Note: the PDK is modified. The flow below ran on IHP SG13G2 with a modified .lib file, in which the cells' delays, pin capacitances and power were randomly rescaled. The results are therefore not those of the original IHP SG13G2. The other PDK files (.lef, .gds, wire RC) are unchanged.

## src/rtl/mem_wb_pipe_stage_if.sv

```systemverilog
// Handshake and payload bundle for an elastic pipeline stage.
// The stage connects through slave; the producer/consumer side uses master.
interface mem_wb_pipe_stage_if #(
  parameter int unsigned DATA_W = 64,
  parameter int unsigned RD_W   = 5,
  parameter int unsigned CTRL_W = 2
);
  logic              in_valid;
  logic              in_ready;
  logic [RD_W-1:0]   in_rd;
  logic [DATA_W-1:0] in_alu;
  logic [DATA_W-1:0] in_rdata;
  logic [CTRL_W-1:0] in_ctrl;
  logic              flush;
  logic              out_valid;
  logic              out_ready;
  logic [RD_W-1:0]   out_rd;
  logic [DATA_W-1:0] out_alu;
  logic [DATA_W-1:0] out_rdata;
  logic [CTRL_W-1:0] out_ctrl;
  logic [1:0]        occupancy;

  modport slave (
    input  in_valid, in_rd, in_alu, in_rdata, in_ctrl, flush, out_ready,
    output in_ready, out_valid, out_rd, out_alu, out_rdata, out_ctrl, occupancy
  );

  modport master (
    output in_valid, in_rd, in_alu, in_rdata, in_ctrl, flush, out_ready,
    input  in_ready, out_valid, out_rd, out_alu, out_rdata, out_ctrl, occupancy
  );
endinterface

```

## src/rtl/mem_wb_pipe_stage.sv

```systemverilog
// Elastic MEM->WB pipeline register: main entry M drives outputs, skid entry S
// absorbs one extra entry under backpressure; bubbles never carry control bits.
module mem_wb_pipe_stage #(
  parameter int unsigned DATA_W = 64,
  parameter int unsigned RD_W   = 5,
  parameter int unsigned CTRL_W = 2
) (
  input logic                clk,
  input logic                reset,
  mem_wb_pipe_stage_if.slave bus
);
  logic              mv, sv;
  logic [RD_W-1:0]   m_rd, s_rd;
  logic [DATA_W-1:0] m_alu, s_alu, m_rdata, s_rdata;
  logic [CTRL_W-1:0] m_ctrl, s_ctrl;
  logic              accept, consume;

  assign bus.in_ready  = ~sv & ~reset;
  assign bus.out_valid = mv & ~reset;
  assign accept        = bus.in_valid & bus.in_ready;
  assign consume       = bus.out_valid & bus.out_ready;

  assign bus.out_rd    = m_rd;
  assign bus.out_alu   = m_alu;
  assign bus.out_rdata = m_rdata;
  assign bus.out_ctrl  = bus.out_valid ? m_ctrl : '0;
  assign bus.occupancy = reset ? 2'd0 : ({1'b0, mv} + {1'b0, sv});

  always_ff @(posedge clk) begin
    if (reset) begin
      mv      <= 1'b0;
      sv      <= 1'b0;
      m_rd    <= '0;
      m_alu   <= '0;
      m_rdata <= '0;
      m_ctrl  <= '0;
      s_rd    <= '0;
      s_alu   <= '0;
      s_rdata <= '0;
      s_ctrl  <= '0;
    end else if (bus.flush) begin
      mv <= 1'b0;
      sv <= 1'b0;
    end else if (!mv) begin
      if (accept) begin
        mv      <= 1'b1;
        m_rd    <= bus.in_rd;
        m_alu   <= bus.in_alu;
        m_rdata <= bus.in_rdata;
        m_ctrl  <= bus.in_ctrl;
      end
    end else if (!sv) begin
      if (consume && accept) begin
        m_rd    <= bus.in_rd;
        m_alu   <= bus.in_alu;
        m_rdata <= bus.in_rdata;
        m_ctrl  <= bus.in_ctrl;
      end else if (consume) begin
        mv <= 1'b0;
      end else if (accept) begin
        sv      <= 1'b1;
        s_rd    <= bus.in_rd;
        s_alu   <= bus.in_alu;
        s_rdata <= bus.in_rdata;
        s_ctrl  <= bus.in_ctrl;
      end
    end else if (consume) begin
      // Skid entry moves up; in_ready was low so no accept can race it.
      sv      <= 1'b0;
      m_rd    <= s_rd;
      m_alu   <= s_alu;
      m_rdata <= s_rdata;
      m_ctrl  <= s_ctrl;
    end
  end
endmodule

```

## src/flat_wrapper.sv

```systemverilog
// flat-port wrapper written by rule: the top's interface ports become plain ports
module mem_wb_pipe_stage_flat 
#(
  parameter int unsigned DATA_W = 64,
  parameter int unsigned RD_W   = 5,
  parameter int unsigned CTRL_W = 2
)
  (clk, reset, bus_in_valid, bus_in_rd, bus_in_alu, bus_in_rdata, bus_in_ctrl, bus_flush, bus_out_ready, bus_in_ready, bus_out_valid, bus_out_rd, bus_out_alu, bus_out_rdata, bus_out_ctrl, bus_occupancy);
  mem_wb_pipe_stage_if #(.DATA_W(DATA_W), .RD_W(RD_W), .CTRL_W(CTRL_W)) bus_i ();
  input logic clk;
  input logic reset;
  input wire logic [$bits(bus_i.in_valid)-1:0] bus_in_valid;
  input wire logic [$bits(bus_i.in_rd)-1:0] bus_in_rd;
  input wire logic [$bits(bus_i.in_alu)-1:0] bus_in_alu;
  input wire logic [$bits(bus_i.in_rdata)-1:0] bus_in_rdata;
  input wire logic [$bits(bus_i.in_ctrl)-1:0] bus_in_ctrl;
  input wire logic [$bits(bus_i.flush)-1:0] bus_flush;
  input wire logic [$bits(bus_i.out_ready)-1:0] bus_out_ready;
  output wire logic [$bits(bus_i.in_ready)-1:0] bus_in_ready;
  output wire logic [$bits(bus_i.out_valid)-1:0] bus_out_valid;
  output wire logic [$bits(bus_i.out_rd)-1:0] bus_out_rd;
  output wire logic [$bits(bus_i.out_alu)-1:0] bus_out_alu;
  output wire logic [$bits(bus_i.out_rdata)-1:0] bus_out_rdata;
  output wire logic [$bits(bus_i.out_ctrl)-1:0] bus_out_ctrl;
  output wire logic [$bits(bus_i.occupancy)-1:0] bus_occupancy;
  assign bus_i.in_valid = bus_in_valid;
  assign bus_i.in_rd = bus_in_rd;
  assign bus_i.in_alu = bus_in_alu;
  assign bus_i.in_rdata = bus_in_rdata;
  assign bus_i.in_ctrl = bus_in_ctrl;
  assign bus_i.flush = bus_flush;
  assign bus_i.out_ready = bus_out_ready;
  assign bus_in_ready = bus_i.in_ready;
  assign bus_out_valid = bus_i.out_valid;
  assign bus_out_rd = bus_i.out_rd;
  assign bus_out_alu = bus_i.out_alu;
  assign bus_out_rdata = bus_i.out_rdata;
  assign bus_out_ctrl = bus_i.out_ctrl;
  assign bus_occupancy = bus_i.occupancy;
  mem_wb_pipe_stage #(.DATA_W(DATA_W), .RD_W(RD_W), .CTRL_W(CTRL_W)) u_core (.clk(clk), .reset(reset), .bus(bus_i));
endmodule
```

## config.mk

```make
export PLATFORM = ihp-sg13g2
export DESIGN_NAME = mem_wb_pipe_stage_flat
export DESIGN_NICKNAME = d
export VERILOG_FILES = /design/src/rtl/mem_wb_pipe_stage_if.sv /design/src/rtl/mem_wb_pipe_stage.sv /design/src/flat_wrapper.sv
export SDC_FILE = /design/constraint.sdc
export NUM_CORES = 1
export LEC_CHECK = 0
export ABC_CLOCK_PERIOD_IN_PS = 900
export BUFFER_PORTS_ARGS = -buffer_cell sg13g2_buf_2
export CELL_PAD_IN_SITES_DETAIL_PLACEMENT = 1
export CELL_PAD_IN_SITES_GLOBAL_PLACEMENT = 1
export CORE_MARGIN = 35
export CORE_UTILIZATION = 45
export DETAILED_ROUTE_END_ITERATION = 10
export LIB_FILES = /design/modified/sg13g2_stdcell_typ_1p20V_25C.lib
export MAX_ROUTING_LAYER = Metal4
export PLACE_DENSITY = 0.94
export RECOVER_POWER = 50
export SLEW_MARGIN = 20
export SYNTH_ARGS = -nofsm -noshare
export SYNTH_HDL_FRONTEND = slang
export SYNTH_SLANG_ARGS = --single-unit
```

## constraint.sdc

```tcl
create_clock -name clk -period 0.9 [get_ports clk]
set_input_delay 0.135 -clock clk [delete_from_list [all_inputs] [get_ports clk]]
set_output_delay 0.135 -clock clk [all_outputs]
set_load 0.01 [all_outputs]
```

## ihp-sg13g2_excerpts/config.mk

```make
# Excerpt of ihp-sg13g2/config.mk
# A value set with ?= is a default, which the design's own settings replace.
export DONT_USE_CELLS += \
sg13g2_lgcp_1 \
sg13g2_sighold \
sg13g2_slgcp_1 \
sg13g2_dfrbp_2
export MIN_ROUTING_LAYER    ?= Metal2
export MAX_ROUTING_LAYER    ?= Metal5
```

## ihp-sg13g2_excerpts/tech.lef

```lef
# Excerpt of ihp-sg13g2/lef/sg13g2_tech.lef
LAYER Metal2
  TYPE ROUTING ;
  DIRECTION VERTICAL ;
  PITCH 0.48 ;
  WIDTH 0.20 ;
END Metal2
LAYER Metal3
  TYPE ROUTING ;
  DIRECTION HORIZONTAL ;
  PITCH 0.42 ;
  WIDTH 0.20 ;
END Metal3
LAYER Metal4
  TYPE ROUTING ;
  DIRECTION VERTICAL ;
  PITCH 0.48 ;
  WIDTH 0.20 ;
END Metal4
LAYER Metal5
  TYPE ROUTING ;
  DIRECTION HORIZONTAL ;
  PITCH 0.42 ;
  WIDTH 0.20 ;
END Metal5
# Excerpt of ihp-sg13g2/lef/sg13g2_stdcell.lef
SITE CoreSite
  CLASS CORE ;
  SIZE 0.48 BY 3.78 ;
END CoreSite
```

## ihp-sg13g2_excerpts/setRC.tcl

```tcl
# Excerpt of ihp-sg13g2/setRC.tcl
# kohm/um and pF/um, for estimates until the routed wires are extracted.
set_layer_rc -layer Metal2 -resistance 2.53519E-03 -capacitance 1.69121E-04
set_layer_rc -layer Metal3 -resistance 1.54329E-03 -capacitance 1.82832E-04
set_layer_rc -layer Metal4 -resistance 6.31424E-04 -capacitance 1.66454E-04
set_layer_rc -layer Metal5 -resistance 6.84051E-04 -capacitance 8.57431E-05
set_wire_rc -signal -resistance 2.07259E-03 -capacitance 1.73072E-04
set_wire_rc -clock -resistance 2.48603E-03 -capacitance 1.44812E-04
```

## ihp-sg13g2_excerpts/modified/cells.lib

```liberty
/* Modified .lib (not the original IHP SG13G2 values) */
/* An excerpt, not the whole library; the values are the modified ones that the flow read. Cells:
   for some kinds of gate, the type with the most total area after synthesis (run 1). Some cells of
   the worst setup path after synthesis (run 1) are included. Delay tables are given for some arcs
   of that path, cut to the rows and columns near its slews and loads. Further tables are examples,
   with their first few index points only. Other cells, attributes and tables are omitted. */
/* /design/modified/sg13g2_stdcell_typ_1p20V_25C.lib (modified) */
library (sg13g2_stdcell_typ_1p20V_25C) {
  delay_model : table_lookup;
  capacitive_load_unit (1,pf);
  leakage_power_unit : "1pW";
  time_unit : "1ns";
  voltage_unit : "1V";
  nom_voltage : 1.2;
  power_lut_template (POWER_7x7ds1) {
    variable_1 : input_transition_time;
    variable_2 : total_output_net_capacitance;
  }
  lu_table_template (TIMING_DELAY_7x7ds1) {
    variable_1 : input_net_transition;
    variable_2 : total_output_net_capacitance;
  }
  power_lut_template (passive_POWER_7x1ds1) {
    variable_1 : input_transition_time;
  }
  cell (sg13g2_a21oi_1) {
    area : 9.072;
    cell_leakage_power : 81.2787;
    pin (Y) {
      direction : "output";
      function : "!((A1*A2)+B1)";
      max_capacitance : 0.3;
    }
    pin (A1) {
      direction : "input";
      capacitance : 0.00235086;
      rise_capacitance : 0.00232902;
      fall_capacitance : 0.0023727;
    }
    pin (A2) {
      direction : "input";
      capacitance : 0.0023786;
      rise_capacitance : 0.00241474;
      fall_capacitance : 0.00234246;
    }
    pin (B1) {
      direction : "input";
      capacitance : 0.00224507;
      rise_capacitance : 0.00230006;
      fall_capacitance : 0.00219008;
    }
  }
  cell (sg13g2_a21oi_2) {
    area : 14.5152;
    pin (Y) {
      direction : "output";
      function : "!((A1*A2)+B1)";
      max_capacitance : 0.6;
      timing () {
        related_pin : "A1";
        timing_sense : negative_unate;
        timing_type : combinational;
        cell_rise (TIMING_DELAY_7x7ds1) {
          index_1 ("0.0186, 0.0966");
          index_2 ("0.001, 0.0468");
          values ( \
            "0.0281749, 0.117823", \
            "0.0444166, 0.139189" \
          );
        }
      }
    }
    pin (A1) {
      direction : "input";
      capacitance : 0.00453417;
      rise_capacitance : 0.00449133;
      fall_capacitance : 0.00457701;
    }
    pin (A2) {
      direction : "input";
      capacitance : 0.00474262;
      rise_capacitance : 0.00481366;
      fall_capacitance : 0.00467158;
    }
    pin (B1) {
      direction : "input";
      capacitance : 0.00439929;
      rise_capacitance : 0.00450969;
      fall_capacitance : 0.00428888;
    }
  }
  cell (sg13g2_and2_1) {
    area : 9.072;
    cell_leakage_power : 67.4289;
    pin (X) {
      direction : "output";
      function : "(A*B)";
      max_capacitance : 0.3;
    }
    pin (A) {
      direction : "input";
      capacitance : 0.00205947;
      rise_capacitance : 0.00206094;
      fall_capacitance : 0.002058;
    }
    pin (B) {
      direction : "input";
      capacitance : 0.00205426;
      rise_capacitance : 0.0020975;
      fall_capacitance : 0.00201102;
    }
  }
  cell (sg13g2_and4_2) {
    area : 16.3296;
    pin (X) {
      direction : "output";
      function : "(A*B*C*D)";
      max_capacitance : 0.6;
      timing () {
        related_pin : "C";
        timing_sense : positive_unate;
        timing_type : combinational;
        cell_rise (TIMING_DELAY_7x7ds1) {
          index_1 ("0.0186, 0.0966, 0.174");
          index_2 ("0.001, 0.0468");
          values ( \
            "0.111589, 0.178711", \
            "0.13131, 0.198927", \
            "0.147241, 0.21564" \
          );
        }
      }
    }
    pin (A) {
      direction : "input";
      capacitance : 0.00192267;
      rise_capacitance : 0.00191561;
      fall_capacitance : 0.00192974;
    }
    pin (B) {
      direction : "input";
      capacitance : 0.00201899;
      rise_capacitance : 0.00205069;
      fall_capacitance : 0.00198729;
    }
    pin (C) {
      direction : "input";
      capacitance : 0.00201722;
      rise_capacitance : 0.00205642;
      fall_capacitance : 0.00197801;
    }
    pin (D) {
      direction : "input";
      capacitance : 0.00202265;
      rise_capacitance : 0.00206948;
      fall_capacitance : 0.00197582;
    }
  }
  cell (sg13g2_buf_16) {
    area : 45.36;
    pin (X) {
      direction : "output";
      function : "A";
      max_capacitance : 4.8;
      timing () {
        related_pin : "A";
        timing_sense : positive_unate;
        timing_type : combinational;
        cell_rise (TIMING_DELAY_7x7ds1) {
          index_1 ("0.0186, 0.0966");
          index_2 ("0.001, 0.3744");
          values ( \
            "0.0374996, 0.0870611", \
            "0.0627187, 0.11308" \
          );
        }
      }
    }
    pin (A) {
      direction : "input";
      capacitance : 0.0156859;
      rise_capacitance : 0.0159489;
      fall_capacitance : 0.0154229;
    }
  }
  cell (sg13g2_buf_8) {
    area : 23.5872;
    cell_leakage_power : 360.199;
    pin (X) {
      direction : "output";
      function : "A";
      max_capacitance : 2.4;
    }
    pin (A) {
      direction : "input";
      capacitance : 0.00788052;
      rise_capacitance : 0.00801214;
      fall_capacitance : 0.0077489;
    }
  }
  cell (sg13g2_dfrbpq_1) {
    area : 48.9888;
    cell_leakage_power : 275.679;
    pin (Q) {
      direction : "output";
      function : "IQ";
      max_capacitance : 0.3;
      timing () {
        related_pin : "CLK";
        timing_sense : non_unate;
        timing_type : rising_edge;
        cell_rise (TIMING_DELAY_7x7ds1) {
          index_1 ("0.0186, 0.0966");
          index_2 ("0.001, 0.0234");
          values ( \
            "0.0953503, 0.135149", \
            "0.118269, 0.158418" \
          );
        }
      }
    }
    pin (CLK) {
      direction : "input";
      capacitance : 0.0026312;
      rise_capacitance : 0.00282088;
      fall_capacitance : 0.00240989;
      internal_power () {
        rise_power (passive_POWER_7x1ds1) {
          index_1 ("0.0186, 0.0966");
          values ( \
            "0.017233, 0.0166304" \
          );
        }
      }
    }
    pin (D) {
      direction : "input";
      capacitance : 0.00134864;
      rise_capacitance : 0.00133905;
      fall_capacitance : 0.00135823;
    }
    pin (RESET_B) {
      direction : "input";
      capacitance : 0.00483233;
      rise_capacitance : 0.00484176;
      fall_capacitance : 0.00482446;
    }
    ff (IQ,IQN) {
      clear : "RESET_B'";
      clocked_on : "CLK";
      next_state : "D";
    }
  }
  cell (sg13g2_inv_1) {
    area : 5.4432;
    cell_leakage_power : 39.062;
    pin (Y) {
      direction : "output";
      function : "!(A)";
      max_capacitance : 0.3;
      timing () {
        related_pin : "A";
        timing_sense : negative_unate;
        timing_type : combinational;
        cell_rise (TIMING_DELAY_7x7ds1) {
          index_1 ("0.0186, 0.0966");
          index_2 ("0.001, 0.0234");
          values ( \
            "0.0108993, 0.0449954", \
            "0.0211117, 0.0675109" \
          );
        }
      }
    }
    pin (A) {
      direction : "input";
      capacitance : 0.0031542;
      rise_capacitance : 0.00321112;
      fall_capacitance : 0.00309728;
    }
  }
  cell (sg13g2_mux2_1) {
    area : 18.144;
    cell_leakage_power : 98.5356;
    pin (X) {
      direction : "output";
      function : "(!S*A0)+(S*A1)";
      max_capacitance : 0.3;
      timing () {
        related_pin : "A0";
        timing_sense : positive_unate;
        timing_type : combinational;
        cell_rise (TIMING_DELAY_7x7ds1) {
          index_1 ("0.0186, 0.0966");
          index_2 ("0.001, 0.0234");
          values ( \
            "0.0653205, 0.123709", \
            "0.0946831, 0.153347" \
          );
        }
      }
      internal_power () {
        related_pin : "S";
        rise_power (POWER_7x7ds1) {
          index_1 ("0.0186, 0.0966");
          index_2 ("0.001, 0.0234, 0.039");
          values ( \
            "0.0103475, 0.0107814, 0.0108128", \
            "0.0102434, 0.0106553, 0.0107218" \
          );
        }
      }
    }
    pin (A0) {
      direction : "input";
      capacitance : 0.00294738;
      rise_capacitance : 0.00299239;
      fall_capacitance : 0.00290236;
    }
    pin (A1) {
      direction : "input";
      capacitance : 0.00305769;
      rise_capacitance : 0.00310251;
      fall_capacitance : 0.00301286;
    }
    pin (S) {
      direction : "input";
      capacitance : 0.00535333;
      rise_capacitance : 0.00540239;
      fall_capacitance : 0.00530427;
    }
  }
  cell (sg13g2_nand2_1) {
    area : 7.2576;
    cell_leakage_power : 69.0588;
    pin (Y) {
      direction : "output";
      function : "!(A*B)";
      max_capacitance : 0.3;
    }
    pin (A) {
      direction : "input";
      capacitance : 0.00277049;
      rise_capacitance : 0.00281053;
      fall_capacitance : 0.00273045;
    }
    pin (B) {
      direction : "input";
      capacitance : 0.002859;
      rise_capacitance : 0.00297219;
      fall_capacitance : 0.00274579;
    }
  }
  cell (sg13g2_nand2_2) {
    area : 10.8864;
    pin (Y) {
      direction : "output";
      function : "!(A*B)";
      max_capacitance : 0.6;
      timing () {
        related_pin : "B";
        timing_sense : negative_unate;
        timing_type : combinational;
        cell_fall (TIMING_DELAY_7x7ds1) {
          index_1 ("0.0186, 0.0966");
          index_2 ("0.001, 0.0468");
          values ( \
            "0.0177761, 0.070588", \
            "0.0303984, 0.0901811" \
          );
        }
      }
    }
    pin (A) {
      direction : "input";
      capacitance : 0.00536796;
      rise_capacitance : 0.00545685;
      fall_capacitance : 0.00527907;
    }
    pin (B) {
      direction : "input";
      capacitance : 0.0054846;
      rise_capacitance : 0.00571422;
      fall_capacitance : 0.00525499;
    }
  }
  cell (sg13g2_nor2_1) {
    area : 7.2576;
    cell_leakage_power : 35.6571;
    pin (Y) {
      direction : "output";
      function : "!(A+B)";
      max_capacitance : 0.3;
      internal_power () {
        related_pin : "B";
        rise_power (POWER_7x7ds1) {
          index_1 ("0.0186, 0.0966");
          index_2 ("0.001, 0.0234, 0.039");
          values ( \
            "0.00337084, 0.00400132, 0.0040051", \
            "0.00324495, 0.00361909, 0.00367269" \
          );
        }
      }
    }
    pin (A) {
      direction : "input";
      capacitance : 0.00331434;
      rise_capacitance : 0.00328328;
      fall_capacitance : 0.00334541;
    }
    pin (B) {
      direction : "input";
      capacitance : 0.00318178;
      rise_capacitance : 0.00326212;
      fall_capacitance : 0.00310142;
    }
  }
  cell (sg13g2_nor2b_2) {
    area : 12.7008;
    pin (Y) {
      direction : "output";
      function : "!(A+!B_N)";
      max_capacitance : 0.6;
      timing () {
        related_pin : "B_N";
        timing_sense : positive_unate;
        timing_type : combinational;
        cell_rise (TIMING_DELAY_7x7ds1) {
          index_1 ("0.0186, 0.0966");
          index_2 ("0.001, 0.0468");
          values ( \
            "0.053419, 0.145508", \
            "0.0792771, 0.171446" \
          );
        }
      }
    }
    pin (A) {
      direction : "input";
      capacitance : 0.0061821;
      rise_capacitance : 0.0063525;
      fall_capacitance : 0.00601171;
    }
    pin (B_N) {
      direction : "input";
      capacitance : 0.00292171;
      rise_capacitance : 0.00297027;
      fall_capacitance : 0.00287315;
    }
  }
  cell (sg13g2_or4_1) {
    area : 14.5152;
    cell_leakage_power : 98.0461;
    pin (X) {
      direction : "output";
      function : "(A+B+C+D)";
      max_capacitance : 0.3;
      timing () {
        related_pin : "A";
        timing_sense : positive_unate;
        timing_type : combinational;
        cell_rise (TIMING_DELAY_7x7ds1) {
          index_1 ("0.0186, 0.0966");
          index_2 ("0.001, 0.0234");
          values ( \
            "0.036477, 0.0740831", \
            "0.0597402, 0.0972637" \
          );
        }
      }
    }
    pin (A) {
      direction : "input";
      capacitance : 0.00292427;
      rise_capacitance : 0.00293915;
      fall_capacitance : 0.00290939;
    }
    pin (B) {
      direction : "input";
      capacitance : 0.00282178;
      rise_capacitance : 0.00286144;
      fall_capacitance : 0.00278213;
    }
    pin (C) {
      direction : "input";
      capacitance : 0.00278476;
      rise_capacitance : 0.00284237;
      fall_capacitance : 0.00272716;
    }
    pin (D) {
      direction : "input";
      capacitance : 0.00269199;
      rise_capacitance : 0.00280982;
      fall_capacitance : 0.00257415;
    }
  }
  cell (sg13g2_tiehi) {
    area : 7.2576;
    cell_leakage_power : 27.8717;
    pin (L_HI) {
      direction : "output";
      function : "1";
    }
  }
  cell (sg13g2_xnor2_1) {
    area : 14.5152;
    cell_leakage_power : 120.756;
    pin (Y) {
      direction : "output";
      function : "!(A^B)";
      max_capacitance : 0.3;
      timing () {
        related_pin : "A";
        timing_sense : non_unate;
        timing_type : combinational;
        cell_rise (TIMING_DELAY_7x7ds1) {
          index_1 ("0.0186, 0.0966, 0.174");
          index_2 ("0.001, 0.0234");
          values ( \
            "0.041341, 0.141675", \
            "0.0622727, 0.166123", \
            "0.0752759, 0.187239" \
          );
        }
      }
    }
    pin (A) {
      direction : "input";
      capacitance : 0.00466609;
      rise_capacitance : 0.00469363;
      fall_capacitance : 0.00463854;
    }
    pin (B) {
      direction : "input";
      capacitance : 0.0042233;
      rise_capacitance : 0.00424098;
      fall_capacitance : 0.00420562;
    }
  }
}
```

# results with the modified .lib
# [Cells and area after synthesis (run 1), for the excerpt's cell types]
[synth_cells_by_type] lib_cell="dfrbpq_1" count=272 total_area_um2=13325.0
[synth_cells_by_type] lib_cell="mux2_1" count=135 total_area_um2=2449.4
[synth_cells_by_type] lib_cell="nor2_1" count=275 total_area_um2=1995.8
[synth_cells_by_type] lib_cell="nand2_1" count=223 total_area_um2=1618.4
[synth_cells_by_type] lib_cell="a21oi_1" count=85 total_area_um2=771.1
[synth_cells_by_type] lib_cell="a21oi_2" count=50 total_area_um2=725.8
[synth_cells_by_type] lib_cell="nand2_2" count=50 total_area_um2=544.3
[synth_cells_by_type] lib_cell="buf_8" count=18 total_area_um2=424.6
[synth_cells_by_type] lib_cell="buf_16" count=9 total_area_um2=408.2
[synth_cells_by_type] lib_cell="and2_1" count=3 total_area_um2=27.2
[synth_cells_by_type] lib_cell="and4_2" count=1 total_area_um2=16.3
[synth_cells_by_type] lib_cell="or4_1" count=1 total_area_um2=14.5
[synth_cells_by_type] lib_cell="xnor2_1" count=1 total_area_um2=14.5
[synth_cells_by_type] lib_cell="nor2b_2" count=1 total_area_um2=12.7
[synth_cells_by_type] lib_cell="tiehi" count=1 total_area_um2=7.3
[synth_cells_by_type] lib_cell="inv_1" count=1 total_area_um2=5.4
[synth_cells_by_type] lib_cell="types not in the excerpt (11)" count=223 total_area_um2=2338.7
[synth_cells_by_type] lib_cell="total" count=1349 total_area_um2=24699.4

# [Worst setup path after synthesis (run 1), arc by arc]
# OpenSTA, ideal clock, no wires.
[synth_path_start] path_kind="reg-to-reg" launch_clk_at_ns=0.0000
[synth_path_arcs] lib_cell="dfrbpq_1" arc="CLK->Q" edge_in_out="rise->rise" input_slew_ns=0.0000 fanout=1 output_load_pF=0.0160 cell_delay_ns=0.1164
[synth_path_arcs] lib_cell="buf_16" arc="A->X" edge_in_out="rise->rise" input_slew_ns=0.0455 fanout=8 output_load_pF=0.0235 cell_delay_ns=0.0492
[synth_path_arcs] lib_cell="nor2b_2" arc="B_N->Y" edge_in_out="rise->rise" input_slew_ns=0.0142 fanout=6 output_load_pF=0.0214 cell_delay_ns=0.0929
[synth_path_arcs] lib_cell="and4_2" arc="C->X" edge_in_out="rise->rise" input_slew_ns=0.0714 fanout=1 output_load_pF=0.0160 cell_delay_ns=0.1470
[synth_path_arcs] lib_cell="buf_16" arc="A->X" edge_in_out="rise->rise" input_slew_ns=0.0457 fanout=9 output_load_pF=0.0800 cell_delay_ns=0.0568
[synth_path_arcs] lib_cell="buf_16" arc="A->X" edge_in_out="rise->rise" input_slew_ns=0.0233 fanout=10 output_load_pF=0.0946 cell_delay_ns=0.0514
[synth_path_arcs] lib_cell="buf_16" arc="A->X" edge_in_out="rise->rise" input_slew_ns=0.0251 fanout=10 output_load_pF=0.0571 cell_delay_ns=0.0470
[synth_path_arcs] lib_cell="nand2_2" arc="B->Y" edge_in_out="rise->fall" input_slew_ns=0.0190 fanout=1 output_load_pF=0.0046 cell_delay_ns=0.0220
[synth_path_arcs] lib_cell="a21oi_2" arc="A1->Y" edge_in_out="fall->rise" input_slew_ns=0.0137 fanout=1 output_load_pF=0.0013 cell_delay_ns=0.0278
[synth_path_end] arrival_time_ns=0.6105 required_time_ns=0.8276 slack_ns=0.2170

# results with the modified .lib
==> summary.txt, run 1 <==
Layout
  – P&R area growth vs syn: 24.7%
  – Area of the multi-input gates: around 9600 um2
  – Utilization after layout: 57.0%
  – Fill count: 3677
  – FF/Latch Area: 13300 um2
  – Final instance area: 30800 um2
  – Fraction of layout cells with a size suffix above 1: 17.3%
  – Final net count: 2155
  – Layout Cells excl Fill: 2020
  – Commonest non-fill, non-tap cell in the layout: nor2_1
  – Most frequent cells in the layout: 275 x nor2_1, 273 x buf_1, 272 x dfrbpq_1, 272 x tiehi, 226 x nand2_1

Logic synthesis
  – Syn Area/Cell: about 18 um2
  – Syn Inst Count: approximately 1300
  – Warnings from Yosys: 1
  – Synthesized flop and latch total: 272
  – Top cell type's share of synthesized area: 53.9%
  – Cell taking the most area after synthesis: dfrbpq_1
  – Synthesized area: 24700 um2
  – Synth cell types: 27
  – Ranking of synthesized cells by area: dfrbpq_1 54%, mux2_1 9.9%, nor2_1 8.1%
  – Sequential-to-total area share from yosys stat: roughly 54%

Drt
  – DRT iter0 DRCs: 646
  – Via-per-instance ratio: 5.53
  – Uppermost layer routed: Metal4
  – Final Routed Wirelength: 65.3 mm
  – Routed length on Metal3: approximately 26 mm
  – Metal4 Wirelength: 918 um
  – DRT Metal2 WL: ~38 mm
  – Routed WL per cell: 32.3 um
  – First-pass DRT Iterations: 4
  – Routed Antenna Nets: 0
  – # DRC: 0
  – Vias: 11200

Timing
  – # setup viols final: 0
  – Final TNS setup: 0 ns
  – Final Skew: 0.00867 ns
  – Fin crit period: 0.832 ns
  – Max-slew headroom: between 90% and 100%
  – Fin crit share: 92.5%
  – Max-fanout violation count: 0
  – Hold Fails Final Rpt: 0
  – Max Clk Rate: 1200 MHz
  – Final Max Tran Viols: 0
  – Worst Tran Pin Value: approximately 0.18 ns
  – RSZ-0062 raised after global routing: false

Clock network
  – CTS Root Cell: buf_8
  – # clock sinks: 272
  – Clk buf depth: 3
  – Skew-Pair Late Insertion Delay: 0.19 ns
  – Reg clk slew, reported paths: 0.02 ns
  – # H-tree levels: 3
  – CTS tree: done
  – Num CTS Buffers: 43

Floorplan
  – Die X: 304 um
  – Initial Util: approximately 46%
  – Tap cells: 0
  – Die ar.: 92600 um2
  – Core area: 54000 um2
  – Io pins: 279
  – Chip Height: around 300 um
  – FP Rows: 61

Pwr
  – VDD IR-drop max: 0.0320 V
  – Pleak: 0.690 uW
  – Pwr/cell area: 1360 nW/um2

GRT
  – Largest net degree at the start of global routing: 9
  – GRT overflow: 0
  – Global-route wire length before repair: 96.7 mm
  – Vias in the first global route: 12300
  – Antenna violations before repair: 1
  – Global Route Usage Sum: 12.4%

Worst hold path
  – Hold path startpoint: bus_in_rdata[2]
  – End of the worst hold path: u_core.s_rdata[2]
  – Hold Path Class: in -> reg
  – Hold depth: 3

Worst setup path
  – R2R setup slack: 0.07 ns
  – CP Launch Type: flop
  – CP required: 1.01 ns
  – Worst R2R Start: u_core.sv
  – CP arrival: 0.94 ns
  – Worst reg2reg path endpoint: u_core.bus.out_rdata[32]
  – Crit Path Category: reg -> reg
  – FF-to-FF path depth: 7
  – Critical path peak fanout: 8
  – CP peak stage delay: 0.19 ns
  – Crit-path slowest cell: or4_2
  – CP startpoint: u_core.sv
  – Critical-path cell list: nor2b_1, or4_2, buf_8, buf_2, buf_1, nor2_1, nor3_2
  – Crit end category: flop

Placed design
  – PortBufs: 278
  – DPL Wire Length: 52.3 mm
  – Placer Congestion: between 0.7 and 0.8
  – Area after DPL: a little under 30000 um2
  – Placed insts: 1970

Run
  – # Max-Cap Violations: 0

Status
  – Status: finished clean
worst max-delay path by stage:
stage,to,slack (ns)
CTS,u_core.bus.out_rdata[23],0.03
finish,u_core.bus.out_rdata[32],0.07
detailed placement,u_core.bus.out_rdata[32],-0.04
global route,u_core.bus.out_alu[54],0.009
floorplan,u_core.s_alu[30],0.22
global placement,u_core.bus.out_rdata[37],0.03
where the power goes:
part	internal (uW)	switching, uW
Clock	10100	3560
Sequential	26300	130
Combinational	918	1020
kinds of logic after synthesis:
group / synth area share, %
multiplexers: 9.92
buffers and inverters: 6.79
AND/OR/NAND/NOR: 23.1
XOR/XNOR: 0.0588
AO/OA/AOI/OAI: 6.16
other: 0.0294
flip-flops: 53.9
layer usage:
metal / up-vias / global-route usage, %
Metal2: 5290 / 23.8
Metal4: 0 / 0.108
Metal3: 134 / 13.1
Metal5: - / -
Metal1: 5743 / -
worst max-delay path, delay by kind of cell, from the launching register on:
family	cells	cell delay, ns
simple gates	4	0.39
buf+inv	3	0.24
flops	1	0.15
cell usage after synthesis (all sizes together):
| master | number |
|---|---|
| a21oi | 135 |
| a221oi | 1 |
| a22oi | 1 |
| and2 | 3 |
| and4 | 1 |
| buf | 108 |
| dfrbpq | 272 |
| inv | 1 |
| mux2 | 135 |
| nand2 | 273 |
| nand4 | 1 |
| nor2 | 275 |
| nor2b | 3 |
| nor3 | 135 |
| nor4 | 1 |
| or2 | 1 |
| or4 | 1 |
| tiehi | 1 |
| xnor2 | 1 |
layout make-up:
type	instances	area share [%]
Multi-Input combinational cell	967	31.2
Sequential cell	272	43.3
Tie cell	272	6.41
Timing Repair Buffer	458	12.5
Antenna cell	1	0.0177
Inverter	1	0.0177
Clock buffer	49	6.58
through the flow:
step | setup slack (ns) | power (uW) | hold slack (ns)
floorplan | 0.217 | 27600 | 0.160
global placement | 0.0269 | 28400 | 0.164
detailed placement | -0.0356 | 28500 | 0.168
CTS | 0.0269 | 42100 | 0.0172
global route | 0.00950 | 42700 | 0.0126
finish | 0.0679 | 42000 | 0.0500
flip-flops by register name, indices dropped and copies added, names as in the netlist:
name                  count
u_core.bus.out_alu       64
u_core.bus.out_rdata     64
u_core.s_alu             64
u_core.s_rdata           64
u_core.bus.out_rd         5
u_core.s_rd               5
u_core.m_ctrl             2
u_core.s_ctrl             2
u_core.mv                 1
u_core.sv                 1
repair_timing:
action                                  in CTS  in global routing
hold buffers                                 0                  0
endpoints found under the setup margin       0                 12
gates resized for setup                      0                  3
setup buffers                                0                  0
Note: power is estimated with default switching activity, not from simulation.
==> inputs of run 2 (changes only) <==
CORE_UTILIZATION = 30   (was 45)
PLACE_DENSITY = 0.7   (was 0.94)
# results with the modified .lib
==> run 2 against run 1 <==
First-iteration DRC count down 50%. Global-route usage decreased by 3.5 points. Cell count hardly changed. Sequential power barely moved. Clock skew fell by 0.0040 ns. Via count down 5.8%. Wire length is 1.6% lower. Maximum frequency increased by 1.9%. Clock power increased by 9.6%. Sequential share of layout area shrank 0.63 points. Register-to-register slack improved by 0.02 ns. Critical path type unchanged. Critical endpoint is now u_core.s_alu[28]. Largest cell class unchanged. Largest power group unchanged. Highest routed layer unchanged.
==> summary.txt, run 2 (synthesis results as in run 1) <==
Clock network
  – Post_cts resized: 0 (unchanged)
  – Clk buf depth: 3 (unchanged)
  – Post-CTS setup buffer count: 0 (unchanged)
  – Hold Buf Count CTS: 0 (unchanged)
  – Skew-Pair Late Insertion Delay: 0.17 ns (-0.02 ns)
  – Reg clk slew, reported paths: 0.02 ns (about the same)
  – CTS tree: done
  – Num CTS Buffers: 43 (unchanged)
  – # H-tree levels: 3 (unchanged)
  – # clock sinks: 272 (unchanged)
  – CTS Root Cell: buf_16

Timing
  – Max-fanout violation count: 0 (unchanged)
  – Worst Tran Pin Value: 0.160 ns (-0.0149 ns)
  – RSZ-0062 raised after global routing: false
  – Fin crit share: 90.7% (-1.7 points)
  – Slack of the critical path: 0.0836 ns (+0.0157 ns)
  – Max Clk Rate: 1220 MHz (+1.9%)
  – Final TNS setup: 0 ns (unchanged)
  – Final Skew: 0.00467 ns (-0.00400 ns)
  – Hold Fails Final Rpt: 0 (unchanged)
  – Max-slew headroom: 93.6% (+0.59 points)
  – Fin crit period: 0.816 ns (-0.0157 ns)
  – # setup viols final: 0 (unchanged)
  – Final Max Tran Viols: 0 (unchanged)

Drt
  – Routed Antenna Nets: 0 (unchanged)
  – Routed length on Metal3: 37.9 mm (+44%)
  – Routed WL per cell: 31.8 um (-1.6%)
  – First-pass DRT Iterations: 4 (unchanged)
  – Metal4 Wirelength: 80 um (-91%)
  – # DRC: 0 (unchanged)
  – DRT iter0 DRCs: 321 (-50%)
  – Via-per-instance ratio: 5.21 (-5.8%)
  – DRT Metal2 WL: 26.3 mm (-31%)
  – Final Routed Wirelength: 64.2 mm (-1.6%)
  – Vias: 10500 (-5.8%)

Placed design
  – Area after DPL: 29400 um2 (+1.1%)
  – DP Worst Slack: 0.0171 ns (+0.0527 ns)
  – PortBufs: 278 (unchanged)
  – Placed insts: 1970 (unchanged)
  – DPL Wire Length: 53.3 mm (+1.9%)
  – Placer Congestion: 0.718 (+1.8%)

Run
  – # Max-Cap Violations: 0 (unchanged)

Worst setup path
  – CP startpoint: u_core.mv
  – Critical path peak fanout: 8 (unchanged)
  – Cell family with most CP delay: buffers and inverters
  – Worst reg2reg path endpoint: u_core.s_alu[28]
  – CP Launch Type: flop
  – Cell mode on critical path: buf_1
  – Worst Path Buf+Inv: 3 (unchanged)
  – R2R setup slack: 0.08 ns (+0.02 ns)
  – CP required: 1.00 ns (about the same)
  – Worst R2R Start: u_core.mv
  – Crit-path slowest cell: dfrbpq_1
  – CP peak stage delay: 0.15 ns (-0.04 ns)
  – Worst setup path endpoint: u_core.s_alu[28]
  – Crit Path Category: reg -> reg
  – WP depth: 7 (unchanged)
  – Critical-path cell list: nor2b_2, nand4_1, buf_1, buf_1, buf_1, nand2_1, a21oi_1
  – CP arrival: 0.91 ns (-0.03 ns)
  – Crit end category: flop
  – FF-to-FF path depth: 7 (unchanged)

Layout
  – P&R area growth vs syn: 26.5%
  – Final instance area: 31200 um2 (+1.5%)
  – Most frequent cells in the layout: 275 x nor2_1, 272 x dfrbpq_1, 272 x tiehi
  – Fraction of layout cells with a size suffix above 1: 19.2% (+1.9 points)
  – Final net count: 2155 (unchanged)
  – Diode count: 0 (-1)
  – Layout Cells excl Fill: 2019 (-0.050%)
  – Fill count: 5735 (+56%)
  – Commonest non-fill, non-tap cell in the layout: nor2_1

Worst hold path
  – Hold Path Class: in -> reg

Floorplan
  – Die ar.: 127000 um2 (+38%)
  – FP Rows: 75 (+23%)
  – Io pins: 279 (unchanged)
  – Tap cells: 0 (unchanged)
  – Chip Height: 357 um (+17%)
  – Die X: 357 um (+17%)
  – Initial Util: 30.4% (-15 points)
  – Core area: 81200 um2 (+50%)

GRT
  – Largest net degree at the start of global routing: 9 (unchanged)
  – Global-route wire length before repair: 93.7 mm (-3.2%)
  – Vias in the first global route: 12500 (+1.6%)
  – Antenna violations before repair: 0 (-1)
  – GRT overflow: 0 (unchanged)
  – Global Route Usage Sum: 8.93% (-3.5 points)

Pwr
  – Pleak: 1.51 uW (+120%)
  – PnR Total Power: 43200 uW (+2.9%)
  – Pwr/cell area: 1380 nW/um2 (+1.4%)
  – VDD IR-drop max: 0.0223 V (-30%)

Status
  – Status: finished clean
-- run 2: cell count changes in the layout (fill, tap and decap cells not counted), moves of 2 or more --
| cell | previous run | this run |
|---|---|---|
| buf_16 | 40 | 49 |
| buf_2 | 167 | 185 |
| nand2_1 | 226 | 224 |
| buf_1 | 273 | 236 |
| nand2_2 | 47 | 49 |
| buf_4 | 8 | 18 |
-- run 2: worst min-delay path, delay by kind of cell --
kind / cells / cell delay (ns)
AO/OA/AOI/OAI: 1 / 0.02
buffers and inverters: 1 / 0.05
AND/OR/NAND/NOR: 1 / 0.01
-- run 2: report_power, final --
group / total, uW / switching [uW] / internal (uW)
Combinational: 1920 / 978 / 946
Sequential: 26400 / 121 / 26300
Clock: 14900 / 3760 / 11100
Total: 43200 / 4860 / 38400
-- run 2: per-layer routing --
metal   track usage (%)  part of all wire [%]
Metal2             11.6                    41
Metal3             14.0                    59
Metal4                0                  0.12
Metal5                -                     0
-- run 2: worst min-delay path by stage --
stage | startpoint | end | slack [ns] | depth (start not counted)
3_3_place_gp | u_core.s_rdata[39] | u_core.s_rdata[39] | 0.16 | 2
5_1_grt | bus_in_rdata[14] | u_core.s_rdata[14] | 0.02 | 3
2_1_floorplan | u_core.s_alu[63] | u_core.s_alu[63] | 0.16 | 2
3_5_place_dp | u_core.s_rdata[58] | u_core.s_rdata[58] | 0.17 | 2
6_report | bus_in_rdata[12] | u_core.s_rdata[12] | 0.07 | 3
4_1_cts | bus_in_rdata[12] | u_core.s_rdata[12] | 0.02 | 3
-- run 2: metrics by stage --
stage               util, %  hold slack (ns)
floorplan                 -            0.160
global placement       36.2            0.165
detailed placement     36.2            0.167
CTS                    39.0           0.0248
global route           38.5           0.0233
finish                 38.5           0.0671
-- run 2: layout make-up --
| class | count | area, um2 | share of cell area, % |
|---|---|---|---|
| Sequential cell | 272 | 13300 | 42.6 |
| Multi-Input combinational cell | 967 | 9620 | 30.8 |
| Clock buffer | 49 | 2220 | 7.11 |
| Timing Repair Buffer | 458 | 4100 | 13.1 |
| Tie cell | 272 | 1970 | 6.32 |
| Inverter | 1 | 5.44 | 0.0174 |
